## config.mk

```make
export PLATFORM = ihp-sg13g2
export DESIGN_NAME = pattern_core_scheduler
export DESIGN_NICKNAME = d
export VERILOG_FILES = /design/src/rtl/pattern_sched_pkg.sv /design/src/rtl/pattern_core_scheduler_rr_arbiter.sv /design/src/rtl/pattern_core_scheduler.sv
export SDC_FILE = /design/constraint.sdc
export NUM_CORES = 1
export LEC_CHECK = 0
export BUFFER_PORTS_ARGS = -buffer_cell sg13g2_buf_2
export CORE_MARGIN = 20
export CORE_UTILIZATION = 39
export CTS_CLUSTER_SIZE = 8
export DETAILED_ROUTE_END_ITERATION = 10
export PLACE_DENSITY = 0.67
export SLEW_MARGIN = 20
export SYNTH_ARGS = -nofsm -noshare
export SYNTH_HDL_FRONTEND = slang
export SYNTH_SLANG_ARGS = --single-unit
```

## constraint.sdc

```tcl
create_clock -name blif_clk_net -period 3.67 [get_ports blif_clk_net]
set_input_delay 0.1835 -clock blif_clk_net [delete_from_list [all_inputs] [get_ports blif_clk_net]]
set_output_delay 0.1835 -clock blif_clk_net [all_outputs]
set_load 0.005 [all_outputs]
```

## src/rtl/pattern_sched_pkg.sv

```systemverilog
// Shared types and constants for the pattern-core scheduler: FSM state encoding,
// default geometry, and the index-width helper used for requester IDs.
package pattern_sched_pkg;

    typedef enum logic [1:0] {
        IDLE = 2'd0,
        WAIT = 2'd1,
        RESP = 2'd2
    } sched_state_t;

    localparam int DEF_NUM_REQ  = 4;
    localparam int DEF_IN_W     = 11;
    localparam int DEF_OUT_W    = 11;
    localparam int DEF_CORE_LAT = 2;

    // A requester index needs at least one bit, even with a single requester.
    function automatic int idx_w(input int n);
        return (n <= 1) ? 1 : $clog2(n);
    endfunction

endpackage

```

## src/rtl/pattern_core_scheduler_rr_arbiter.sv

```systemverilog
// Combinational round-robin arbiter: zero latency, grants the first requester at or
// after i_ptr (cyclic); no backpressure of its own, the caller decides when a grant counts.
module rr_arbiter
    import pattern_sched_pkg::*;
#(
    parameter int N  = DEF_NUM_REQ,
    parameter int IW = idx_w(N)
) (
    input  logic [N-1:0]  i_req,
    input  logic [IW-1:0] i_ptr,
    output logic [N-1:0]  o_grant,
    output logic [IW-1:0] o_idx,
    output logic          o_any
);

    logic [IW-1:0] w_pos;

    // Scan from the farthest candidate back to i_ptr so the nearest set bit wins.
    always_comb begin
        o_grant = '0;
        o_idx   = '0;
        o_any   = 1'b0;
        w_pos   = '0;
        for (int k = N - 1; k >= 0; k--) begin
            w_pos = IW'((int'(i_ptr) + k) % N);
            if (i_req[w_pos]) begin
                o_grant        = '0;
                o_grant[w_pos] = 1'b1;
                o_idx          = w_pos;
                o_any          = 1'b1;
            end
        end
    end

endmodule

```

## src/rtl/pattern_core_scheduler.sv

```systemverilog
// Time-shares one pattern core among NUM_REQ requesters: accept-to-response CORE_LAT edges,
// one transaction in flight; rsp_ready low parks the result in RESP and blocks new grants.
module pattern_core_scheduler
    import pattern_sched_pkg::*;
#(
    parameter int NUM_REQ  = DEF_NUM_REQ,
    parameter int IN_W     = DEF_IN_W,
    parameter int OUT_W    = DEF_OUT_W,
    parameter int CORE_LAT = DEF_CORE_LAT
) (
    input  logic                        blif_clk_net,
    input  logic                        blif_reset_net,
    input  logic [NUM_REQ-1:0]          req_valid,
    input  logic [NUM_REQ*IN_W-1:0]     req_vec,
    output logic [NUM_REQ-1:0]          req_ready,
    output logic                        rsp_valid,
    input  logic                        rsp_ready,
    output logic [OUT_W-1:0]            rsp_data,
    output logic [idx_w(NUM_REQ)-1:0]   rsp_id,
    output logic [IN_W-1:0]             core_in,
    input  logic [OUT_W-1:0]            core_out,
    output logic                        busy,
    output logic [15:0]                 txn_count
);

    localparam int ID_W  = idx_w(NUM_REQ);
    localparam int CNT_W = $clog2(CORE_LAT + 1);

    sched_state_t     r_state;
    sched_state_t     w_state_nxt;
    logic [ID_W-1:0]  r_rr_ptr;
    logic [CNT_W-1:0] r_wait_cnt;
    logic [IN_W-1:0]  r_core_in;
    logic [OUT_W-1:0] r_rsp_data;
    logic [ID_W-1:0]  r_rsp_id;
    logic [15:0]      r_txn_count;

    logic [NUM_REQ-1:0] w_grant;
    logic [ID_W-1:0]    w_gnt_idx;
    logic               w_gnt_any;
    logic [IN_W-1:0]    w_vec [NUM_REQ];
    logic               w_last_wait;

    rr_arbiter #(
        .N  (NUM_REQ),
        .IW (ID_W)
    ) u_arb (
        .i_req   (req_valid),
        .i_ptr   (r_rr_ptr),
        .o_grant (w_grant),
        .o_idx   (w_gnt_idx),
        .o_any   (w_gnt_any)
    );

    always_comb begin
        for (int i = 0; i < NUM_REQ; i++) begin
            w_vec[i] = req_vec[i*IN_W +: IN_W];
        end
    end

    assign w_last_wait = (r_wait_cnt == CNT_W'(1));

    always_ff @(posedge blif_clk_net or negedge blif_reset_net) begin
        if (!blif_reset_net) begin
            r_state <= IDLE;
        end else begin
            r_state <= w_state_nxt;
        end
    end

    always_comb begin
        w_state_nxt = r_state;
        case (r_state)
            IDLE:    if (w_gnt_any)   w_state_nxt = WAIT;
            WAIT:    if (w_last_wait) w_state_nxt = RESP;
            RESP:    if (rsp_ready)   w_state_nxt = IDLE;
            default: w_state_nxt = IDLE;
        endcase
    end

    always_ff @(posedge blif_clk_net or negedge blif_reset_net) begin
        if (!blif_reset_net) begin
            r_rr_ptr    <= '0;
            r_wait_cnt  <= '0;
            r_core_in   <= '0;
            r_rsp_data  <= '0;
            r_rsp_id    <= '0;
            r_txn_count <= '0;
        end else begin
            case (r_state)
                IDLE: if (w_gnt_any) begin
                    r_core_in  <= w_vec[w_gnt_idx];
                    r_rsp_id   <= w_gnt_idx;
                    r_wait_cnt <= CNT_W'(CORE_LAT);
                    r_rr_ptr   <= (w_gnt_idx == ID_W'(NUM_REQ - 1)) ? '0 : w_gnt_idx + ID_W'(1);
                end
                WAIT: begin
                    r_wait_cnt <= r_wait_cnt - CNT_W'(1);
                    if (w_last_wait) r_rsp_data <= core_out;
                end
                // Core input returns to zero between transactions so idle cycles see a known vector.
                RESP: if (rsp_ready) begin
                    r_txn_count <= r_txn_count + 16'd1;
                    r_core_in   <= '0;
                end
                default: ;
            endcase
        end
    end

    // A grant only counts in IDLE and never while reset is asserted.
    assign req_ready = (r_state == IDLE && blif_reset_net) ? w_grant : '0;
    assign rsp_valid = (r_state == RESP);
    assign busy      = (r_state != IDLE);
    assign rsp_data  = r_rsp_data;
    assign rsp_id    = r_rsp_id;
    assign core_in   = r_core_in;
    assign txn_count = r_txn_count;

endmodule

```

==> results of run 1 <==
## where the power goes
part | internal (W) | switching (W)
combinational | 0.000292 | 0.000233
clock | 0.0000918 | 0.000106
sequential | 0.000912 | 0.0000626
## critical path: stages, from the launching register on
cell and delay, ns:
dfrbpq_1 0.20, buf_1 0.14, nand2b_1 0.09, o21ai_1 0.07, a221oi_1 0.35, buf_1 0.27
buf_1 0.23, mux2_1 0.21, a22oi_1 0.09, nand2_1 0.06
## logic make-up (layout without fill, tap and decap cells)
| logic type | Yosys count | in the layout | synth area share (%) |
|---|---|---|---|
| AND/OR/NAND/NOR | 73 | 73 | 15.1 |
| flip-flops | 46 | 46 | 53.0 |
| multiplexers | 34 | 34 | 14.5 |
| AO/OA/AOI/OAI | 33 | 33 | 7.88 |
| buffers and inverters | 20 | 147 | 4.05 |
| XOR/XNOR | 16 | 16 | 5.46 |
## placed cells by master (no fill, tap or decap), types with 2 or more instances in the layout
cell	instances
and4_1	2
buf_2	107
dfrbpq_1	46
nand2b_1	15
buf_4	9
nor2_1	8
o21ai_1	8
buf_1	17
xnor2_1	11
a21o_1	2
nand4_1	4
a22oi_1	13
nand3_1	4
a21oi_1	9
inv_1	14
nor2_2	2
nand2_1	25
or2_1	3
mux2_1	34
nor4_1	2
nor2b_1	4
xor2_1	5
## layout make-up
class | instances | area, sq um | area share (%)
sequential | 46 | 2250 | 41.9
multi-input combinational | 156 | 1830 | 34.0
timing repair buffer | 124 | 1090 | 20.3
clock buffer | 9 | 131 | 2.43
inverter | 12 | 65.3 | 1.21
clock inverter | 2 | 10.9 | 0.202
## per-layer routing
| metal | share of wire, % | global-route usage, % | up-vias |
|---|---|---|---|
| Metal3 | 55 | 11.9 | 13 |
| Metal4 | 0.25 | 0 | 0 |
| Metal2 | 45 | 12.1 | 883 |
| Metal1 | - | - | 1060 |
| Metal5 | 0 | 0 | - |
## worst max-delay path by stage
stage,start,cells after the start,endpoint,slack (ns)
finish,r_rr_ptr[1],9,core_in[2],1.83
global route,r_rr_ptr[1],9,core_in[1],1.71
global placement,r_rr_ptr[1],9,core_in[2],1.97
detailed placement,r_rr_ptr[1],9,core_in[2],1.87
floorplan,r_rr_ptr[0],8,core_in[10],2.49
CTS,r_rr_ptr[1],9,core_in[2],1.85
## state kept, by name (all words and copies together) (netlist names)
name and count:
rsp_data 11, core_in 11, r_wait_cnt 2, r_rr_ptr 2, rsp_id 2, txn_count 16, r_state 2
## through the flow
step	cell area, sq um	setup WS (ns)	hold WS, ns	total power [W]	instances
finish	5380	1.83	0.139	0.00170	349
global route	5380	1.71	0.125	0.00180	349
CTS	5380	1.85	0.131	0.00171	349
detailed placement	5240	1.87	0.273	0.00151	338
global placement	5240	1.97	0.271	0.00151	338
floorplan	4250	2.49	0.266	0.00131	222
==> results.md, run 1 <==
- Initial DRC count: 76
- Avg WL per Cell: about 26 um
- RR Startpoint: r_rr_ptr[1]
- Chip Width: 144 um
- Synth Flop Type: dfrbpq_1
- Ranking of synthesized cells by area: dfrbpq_1 53%, mux2_1 15%, nand2_1 4.3%, xnor2_1 3.8%, a22oi_1 3.3%
- Post-CTS Resized: 0
- Layout Nets: 411
- Clock Tree Root: buf_4
- DRT Metal2 WL: between 4000 and 5000 um
- Setup Skew: 0.00551 ns
- Crit. End Element: register
- Maximum VDD drop: between 2000 and 3000 uV
- RSZ-0062 raised after global routing: no
- Layout area overhead: 26.5%
- Period Utilization, post-route: between 50% and 60%
- Routed Antenna Nets: 0
- DRC Markers: 0
- Synth warn: 1
- Cell Pwr Density: about 320 mW/mm^2
- Final GP Congestion: 0.611
- Max Root-Sink Buffers: 2
- Min-delay worst type: in -> reg
- Via count: a little under 2000
- Fin. max-slew vios: 0
- Postcts setup bufs: 0
- Via density per instance: 5.60
- CTS Sinks: between 40 and 50
- Congestion Overflow GR: 0
- CP arrival: 1.95 ns
- Synthesized area: ~0.0043 sq mm
- Cell leakage power: 339 nW
- Max-cap viol count: 0
- Critical path peak fanout: 8
- Count leader, synth: dfrbpq_1
- Syn nets: between 200 and 300
- Cts hold-fix bufs: 0
- F_max: 0.544 GHz
- Post-route minimum period: 1.84 ns
- Final WL: a little over 9000 um
- Final hold vios: 0
- # Taps: 0
- N_diodes: 0
- Yosys top cell area share: 53.0%
- Initial antenna violation count: 0
- Clock Latency Late Sink: 0.23 ns
- IO Pins: 108
- Routed wl Metal4: 23 um
- Worst r2r dst: core_in[2]
- # rows: 26
- Die Y: about 140 um
- DRT Pass-1 Iters: 4
- Cell count of the worst reg-to-reg path: 9
- Worst slew pin tran: 0.395 ns
- Final setup fails: 0
- CTS H-tree depth: 3
- Synth unique cells: 28
- Max transition margin: a little over four fifths
- Initial Utilization: 41.6%
- Post-DP HPWL: 7520 um
- Hold path cells: 2
- Worst Path Required: around 3.8 ns
- Setup Crit Path Kind: reg -> reg
- First-pass GRT wire length: 14000 um
- Clock transition at path regs: approximately 0.05 ns
- Vias in the first global route: 2155
- CTS tree: done
- Avg Cell Area, Syn: 19.2 sq um
- Port Buffers: 107
- Most frequent cells after synthesis: 46 x dfrbpq_1, 34 x mux2_1, 25 x nand2_1
- Largest net degree at the start of global routing: 9
- Area leader, netlist: dfrbpq_1
- Max-fanout violation count: 0
- Startpoint Class: register
- Proportion of layout cells with a drive suffix above 1: 34.1%
- Overall routing resource usage: 6.01%
- Util after Layout: 52.6%
- Fraction of the yosys area taken by sequential cells: 53.0%
- FILL cells: 570
- CTS buffer count: 9
- Core Area: 0.0102 sq mm
- Yosys reg bits: 46
- DR WL Metal3: 5000 um
- Reg2reg setup slack: 1.83 ns
- Hold endpoint: r_state[1]
- Die area: roughly 0.021 sq mm
- Setup_tns: 0 ns
- Synthesized netlist cell count: 222
- Outcome: finished clean
- Hold_sp: rsp_ready
Power figures use the tool's default switching activity.
==> inputs of run 2 (changes only) <==
--- a/config.mk
+++ b/config.mk
@@ -10,7 +10,7 @@
 export CORE_UTILIZATION = 39
 export CTS_CLUSTER_SIZE = 8
 export DETAILED_ROUTE_END_ITERATION = 10
-export PLACE_DENSITY = 0.67
+export PLACE_DENSITY = 0.69
 export SLEW_MARGIN = 20
 export SYNTH_ARGS = -nofsm -noshare
 export SYNTH_HDL_FRONTEND = slang
==> constraint.sdc (replaced) <==
create_clock -name blif_clk_net -period 1.65 [get_ports blif_clk_net]
set_input_delay 0.0825 -clock blif_clk_net [delete_from_list [all_inputs] [get_ports blif_clk_net]]
set_output_delay 0.0825 -clock blif_clk_net [all_outputs]
set_load 0.005 [all_outputs]
==> results.md, run 2 (synthesized netlist as in run 1, its figures left out) <==
- Outcome: finished clean
- CP arrival: 1.33 ns (-0.62 ns)
- Clock Latency Late Sink: 0.22 ns (about the same)
- IO Pins: 108 (unchanged)
- Postcts setup bufs: 0 (unchanged)
- RR Startpoint: r_rr_ptr[0]
- Commonest non-fill, non-tap cell in the layout: buf_2
- Post-CTS Resized: 0 (unchanged)
- DRC Markers: 0 (unchanged)
- Fin. max-slew vios: 0 (unchanged)
- Largest net degree at the start of global routing: 9 (unchanged)
- Setup crit start: r_rr_ptr[0]
- Overall routing resource usage: 6.16% (+0.15 points)
- Die area: 0.0209 sq mm (unchanged)
- Post-DP HPWL: 7770 um (+3.3%)
- Cell-by-cell trace of the critical path: nand2b_1 > o21ai_1 > a221oi_1 > buf_1 > buf_1 > and4_1 > buf_2
- Clock transition at path regs: 0.05 ns (about the same)
- N_diodes: 0 (unchanged)
- Hold_sp: rsp_ready
- Congestion Overflow GR: 0 (unchanged)
- F_max: 0.707 GHz
- Period Utilization, post-route: 85.7%
- Critical path peak fanout: 8 (unchanged)
- Startpoint Class: register
- FILL cells: 571 (+0.18%)
- Vias in the first global route: 2121 (-1.6%)
- Min-delay worst type: in -> reg
- Net Sw Frac: 23.4% (-0.20 points)
- Final setup fails: 0 (unchanged)
- Die Y: 144 um (unchanged)
- Gate power share: 30.6% (-0.3 points)
- Sequential share of power: 57.8% (+0.4 points)
- Port Buffers: 107 (unchanged)
- Clock Tree Root: buf_4
- Routed Antenna Nets: 0 (unchanged)
- Worst slew pin tran: 0.254 ns (-0.141 ns)
- Initial antenna violation count: 0 (unchanged)
- DRT Pass-1 Iters: 4 (unchanged)
- CTS buffer count: 9 (unchanged)
- Cts hold-fix bufs: 0 (unchanged)
- # Taps: 0 (unchanged)
- Max FFs per register: 16 (unchanged)
- Max transition margin: 89.9% (+5.6 points)
- CP most frequent cell: buf_1
- Crit. End Element: output port
- Max-fanout violation count: 0 (unchanged)
- Initial Utilization: 41.6% (unchanged)
- NetSw: 0.000886 W (+120%)
- Cell Pwr Density: 698 mW/mm^2 (+120%)
- Avg WL per Cell: 26.6 um (+2.1%)
- Max-cap viol count: 0 (unchanged)
- CTS Sinks: 46 (unchanged)
- Max Root-Sink Buffers: 2 (unchanged)
- Core Area: 0.0102 sq mm (unchanged)
- Maximum VDD drop: 6400 uV (+150%)
- Chip Width: 144 um (unchanged)
- Slowest cell on the critical path: dfrbpq_1
- CTS tree: done
- Worst path max stage delay: 0.22 ns (-0.13 ns)
- Clock power frac: 11.6% (about the same)
- Setup Crit Path Kind: reg -> out
- Most frequent cells in the layout: 109 x buf_2, 46 x dfrbpq_1, 34 x mux2_1, 25 x nand2_1, 19 x buf_1
- Setup Skew: 0.00491 ns (-0.000608 ns)
- CTS H-tree depth: 3 (unchanged)
- Final hold vios: 0 (unchanged)
- Worst Path Required: 1.57 ns (-2.21 ns)
- Via density per instance: 5.54 (-1.2%)
- Proportion of layout cells with a drive suffix above 1: 34.3% (+0.18 points)
- Setup_tns: 0 ns (unchanged)
- Layout area overhead: 27.3%
- Power Internal: 0.00289 W (+120%)
- Final WL: 9390 um (+3.3%)
- Final GP Congestion: 0.605 (-1.0%)
- Initial DRC count: 134 (+76%)
- Via count: 1955 (-0.051%)
- Cell leakage power: 334 nW (-1.2%)
- Post-route minimum period: 1.41 ns
- Layout Nets: 415 (+0.97%)
- RSZ-0062 raised after global routing: no
- First-pass GRT wire length: 14400 um (+3.1%)
- Util after Layout: 52.9% (+0.32 points)
- # rows: 26 (unchanged)
==> run 2: layout make-up <==
cell class                      count  area (sq um)  area share, %
Multi-Input combinational cell    156          1830           33.8
Sequential cell                    46          2250           41.6
Inverter                           12          65.3           1.21
Timing Repair Buffer              128          1130           20.8
Clock buffer                        9           131           2.41
Clock inverter                      2          10.9          0.201
==> run 2: per-stage QoR <==
| stage | instances | cell area, sq um | worst slack (ns) | total power, W | hold slack, ns |
|---|---|---|---|---|---|
| after CTS | 353 | 5420 | 0.226 | 0.00382 | 0.0277 |
| after global placement | 342 | 5270 | 0.323 | 0.00335 | 0.266 |
| after floorplan | 222 | 4250 | 0.474 | 0.00292 | 0.165 |
| after global routing | 353 | 5420 | 0.118 | 0.00399 | 0.0195 |
| after detailed placement | 342 | 5270 | 0.272 | 0.00338 | 0.272 |
| final | 353 | 5420 | 0.237 | 0.00378 | 0.0395 |
==> run 2: layer usage <==
metal,vias up,routed length [um],GRT usage [%]
Metal3,18,4690,10.9
Metal4,0,86,0
Metal5,-,0,0
Metal1,1065,-,-
Metal2,872,4620,14.1
==> run 2: path summary, 6_finish.rpt <==
kind	to	depth (start not counted)	slack [ns]
max	req_ready[3]	7	0.24
min	r_state[1]	2	0.04
max reg2reg	core_in[7]	8	0.26
min reg2reg	txn_count[15]	1	0.29
max in group asynchronous	rsp_data[2]	3	1.02
min in group asynchronous	r_rr_ptr[0]	1	0.11
==> run 2: worst max-delay path, delay by kind of cell, from the launching register on <==
| family | cells | cell delay, ns |
|---|---|---|
| simple gates | 2 | 0.26 |
| compound gates | 2 | 0.22 |
| flops | 1 | 0.22 |
| buf+inv | 3 | 0.40 |
==> run 2: power groups by stage <==
stage | Combinational (W) | Clock (W) | Sequential (W)
3_5_place_dp | 0.00118 | 0 | 0.00220
2_1_floorplan | 0.000745 | 0 | 0.00218
5_1_grt | 0.00128 | 0.000489 | 0.00222
6_report | 0.00116 | 0.000439 | 0.00218
3_3_place_gp | 0.00116 | 0 | 0.00220
4_1_cts | 0.00117 | 0.000458 | 0.00219
==> inputs of run 3 (changes only) <==
--- a/config.mk
+++ b/config.mk
@@ -10,8 +10,9 @@
 export CORE_UTILIZATION = 39
 export CTS_CLUSTER_SIZE = 8
 export DETAILED_ROUTE_END_ITERATION = 10
-export PLACE_DENSITY = 0.69
+export PLACE_DENSITY = 0.7
 export SLEW_MARGIN = 20
 export SYNTH_ARGS = -nofsm -noshare
 export SYNTH_HDL_FRONTEND = slang
+export SYNTH_HIERARCHICAL = 1
 export SYNTH_SLANG_ARGS = --single-unit
==> results.md, run 3 <==
- CTS tree: done
- Yosys reg bits: 46 (unchanged)
- Crit path to: core_in[1]
- Period Utilization, post-route: 82.2% (-3.5 points)
- Cell-by-cell trace of the critical path: nand2b_2 > a21oi_1 > a221oi_1 > buf_2 > buf_8 > mux4_1 > a22oi_1 > inv_1
- Congestion Overflow GR: 0 (unchanged)
- Min-delay worst type: in -> reg
- Cell leakage power: 328 nW (-1.9%)
- Proportion of layout cells with a drive suffix above 1: 37.7% (+3.4 points)
- Slowest cell on the critical path: dfrbpq_1
- Synth Flop Type: dfrbpq_1
- Final setup fails: 0 (unchanged)
- Max-fanout violation count: 0 (unchanged)
- Cell count of the worst reg-to-reg path: 8 (unchanged)
- RR Startpoint: r_rr_ptr[1]
- Stages on the worst setup path: 8 (+1)
- Most frequent cells in the layout: 111 x buf_2, 46 x dfrbpq_1, 25 x inv_1, 15 x mux2_1, 15 x buf_1
- Register area: 0.00225 sq mm (unchanged)
- Fraction of the yosys area taken by sequential cells: 53.6% (+0.64 points)
- Setup Crit Path Kind: reg -> reg
- CTS buffer count: 9 (unchanged)
- First-pass GRT wire length: 13400 um (-6.8%)
- Startpoint Class: register
- Initial antenna violation count: 0 (unchanged)
- Count leader, synth: dfrbpq_1
- Max FFs per register: 16 (unchanged)
- Syn nets: 264 (-7.0%)
- Core Area: 0.0101 sq mm (-0.92%)
- Worst path max stage delay: 0.25 ns (+0.03 ns)
- Routed Antenna Nets: 0 (unchanged)
- Crit. End Element: register
- Overall routing resource usage: 6.04% (-0.13 points)
- Maximum VDD drop: 8590 uV (+34%)
- Initial DRC count: 80 (-40%)
- Die Y: 144 um (-0.43%)
- # rows: 26 (unchanged)
- DRC Markers: 0 (unchanged)
- Reg2reg setup slack: 0.29 ns (+0.03 ns)
- Area of all placed cells without fillers: 0.00541 sq mm (-0.17%)
- CP bufs+invs: 3 (unchanged)
- Max transition margin: 88.7% (-1.2 points)
- Largest net degree at the start of global routing: 9 (unchanged)
- Postcts setup bufs: 0 (unchanged)
- Setup Skew: 0.00517 ns (+0.000268 ns)
- Initial Utilization: 41.4% (-0.11 points)
- Max-cap viol count: 0 (unchanged)
- Post-place instance area: 0.00527 sq mm (-0.17%)
- Vias in the first global route: 2037 (-4.0%)
- DRT Pass-1 Iters: 4 (unchanged)
- Worst slew pin tran: 0.283 ns (+0.0290 ns)
- Worst Path Required: 1.76 ns (+0.19 ns)
- Port Buffers: 107 (unchanged)
- Area leader, netlist: dfrbpq_1
- Cts hold-fix bufs: 0 (unchanged)
- Synthesized area: 0.00420 sq mm (-1.2%)
- Critical path peak fanout: 8 (unchanged)
- Yosys top cell area share: 53.6% (+0.64 points)
- RSZ-0062 raised after global routing: no
- Max Root-Sink Buffers: 2 (unchanged)
- CP arrival: 1.47 ns (+0.14 ns)
- CP top delay family: buffers and inverters
- N_diodes: 0 (unchanged)
- Post-DP HPWL: 7380 um (-5.0%)
- Outcome: finished clean
- F_max: 0.738 GHz (+4.3%)
- Layout area overhead: 28.6%
- Worst r2r dst: core_in[1]
- Post-route minimum period: 1.36 ns (-0.0577 ns)
- Synth warn: 4 (+3)
- Setup crit start: r_rr_ptr[1]
- Ranking of synthesized cells by area: dfrbpq_1 54%, mux4_1 10%, mux2_1 6.5%, xnor2_1 4.8%, a22oi_1 3.1%
- Final hold vios: 0 (unchanged)
- Final WL: 8970 um (-4.5%)
- CTS Sinks: 46 (unchanged)
- Chip Width: 144 um (-0.43%)
- Fin. max-slew vios: 0 (unchanged)
- Combined area of the multi-input logic cells: 0.00175 sq mm (-4.5%)
- CTS H-tree depth: 3 (unchanged)
- Synthesized netlist cell count: 202 (-9.0%)
- Clock Latency Late Sink: 0.23 ns (about the same)
- Layout Nets: 394 (-5.1%)
- Clock Tree Root: buf_4
- Synth unique cells: 28 (unchanged)
- Avg Cell Area, Syn: 20.8 sq um (+8.6%)
- Cell Pwr Density: 717 mW/mm^2 (+2.7%)
- Final GP Congestion: 0.601 (-0.58%)
- # Taps: 0 (unchanged)
- IO Pins: 108 (unchanged)
- Most frequent cells after synthesis: 46 x dfrbpq_1, 23 x inv_1, 15 x mux2_1
- Via density per instance: 5.38 (-2.9%)
- Die area: 0.0207 sq mm (-0.86%)
- Commonest non-fill, non-tap cell in the layout: buf_2
- Avg WL per Cell: 27.0 um (+1.5%)
- FILL cells: 571 (unchanged)
- Post-CTS Resized: 0 (unchanged)
- Clock transition at path regs: 0.04 ns (about the same)
- Via count: 1786 (-8.6%)
- Setup_tns: 0 ns (unchanged)
-- run 3: changes by cell type in the layout (fill, tap and decap cells not counted), sizes merged, moves of 6 or more --
cell    change
nand2b      -9
and2        +6
mux2       -19
nand2      -12
mux4       +11
inv        +11
-- run 3: worst min path at each step --
stage / slack, ns / to / cells past startpoint / from
2_1_floorplan: 0.16 / r_state[1] / 1 / rsp_ready
3_3_place_gp: 0.26 / r_state[1] / 2 / rsp_ready
3_5_place_dp: 0.26 / r_state[1] / 2 / rsp_ready
4_1_cts: 0.01 / r_state[1] / 2 / rsp_ready
5_1_grt: 0.01 / r_state[1] / 2 / rsp_ready
6_report: 0.02 / r_state[1] / 2 / rsp_ready
-- run 3: final cells by class --
cell class / count / area share [%]
Clock inverter: 2 / 0.201
Multi-Input combinational cell: 125 / 32.3
Sequential cell: 46 / 41.7
Inverter: 23 / 2.32
Timing Repair Buffer: 127 / 21.1
Clock buffer: 9 / 2.42
-- run 3: kinds of logic after synthesis --
logic type             Yosys count  share of synthesized area (%)
AO/OA/AOI/OAI                   33                           8.54
XOR/XNOR                        17                           5.87
buffers and inverters           31                           4.83
flip-flops                      46                           53.6
multiplexers                    26                           16.4
AND/OR/NAND/NOR                 49                           10.7
-- run 3: per-stage QoR --
step                util, %  cells  setup slack (ns)  hold slack, ns  total power, W
floorplan                 -    202             0.285           0.164         0.00299
global placement       51.9    321             0.342           0.262         0.00346
detailed placement     51.9    321             0.303           0.259         0.00348
CTS                    53.3    332             0.291          0.0104         0.00393
global route           53.3    332             0.175          0.0134         0.00409
finish                 53.3    332             0.294          0.0224         0.00388
-- run 3: where the power goes --
part           total, W  switching [W]  internal [W]
sequential      0.00220       0.000161       0.00204
clock          0.000437       0.000233      0.000204
combinational   0.00124       0.000499      0.000744
total           0.00388       0.000892       0.00298
-- run 3: routing by layer --
| layer | track usage, % | share of wire [%] | up-vias | wire length (um) |
|---|---|---|---|---|
| Metal5 | 0 | 0 | - | 0 |
| Metal4 | 0 | 0.74 | 0 | 66 |
| Metal3 | 10.6 | 49 | 6 | 4380 |
| Metal2 | 13.9 | 50 | 760 | 4520 |
| Metal1 | - | - | 1020 | - |
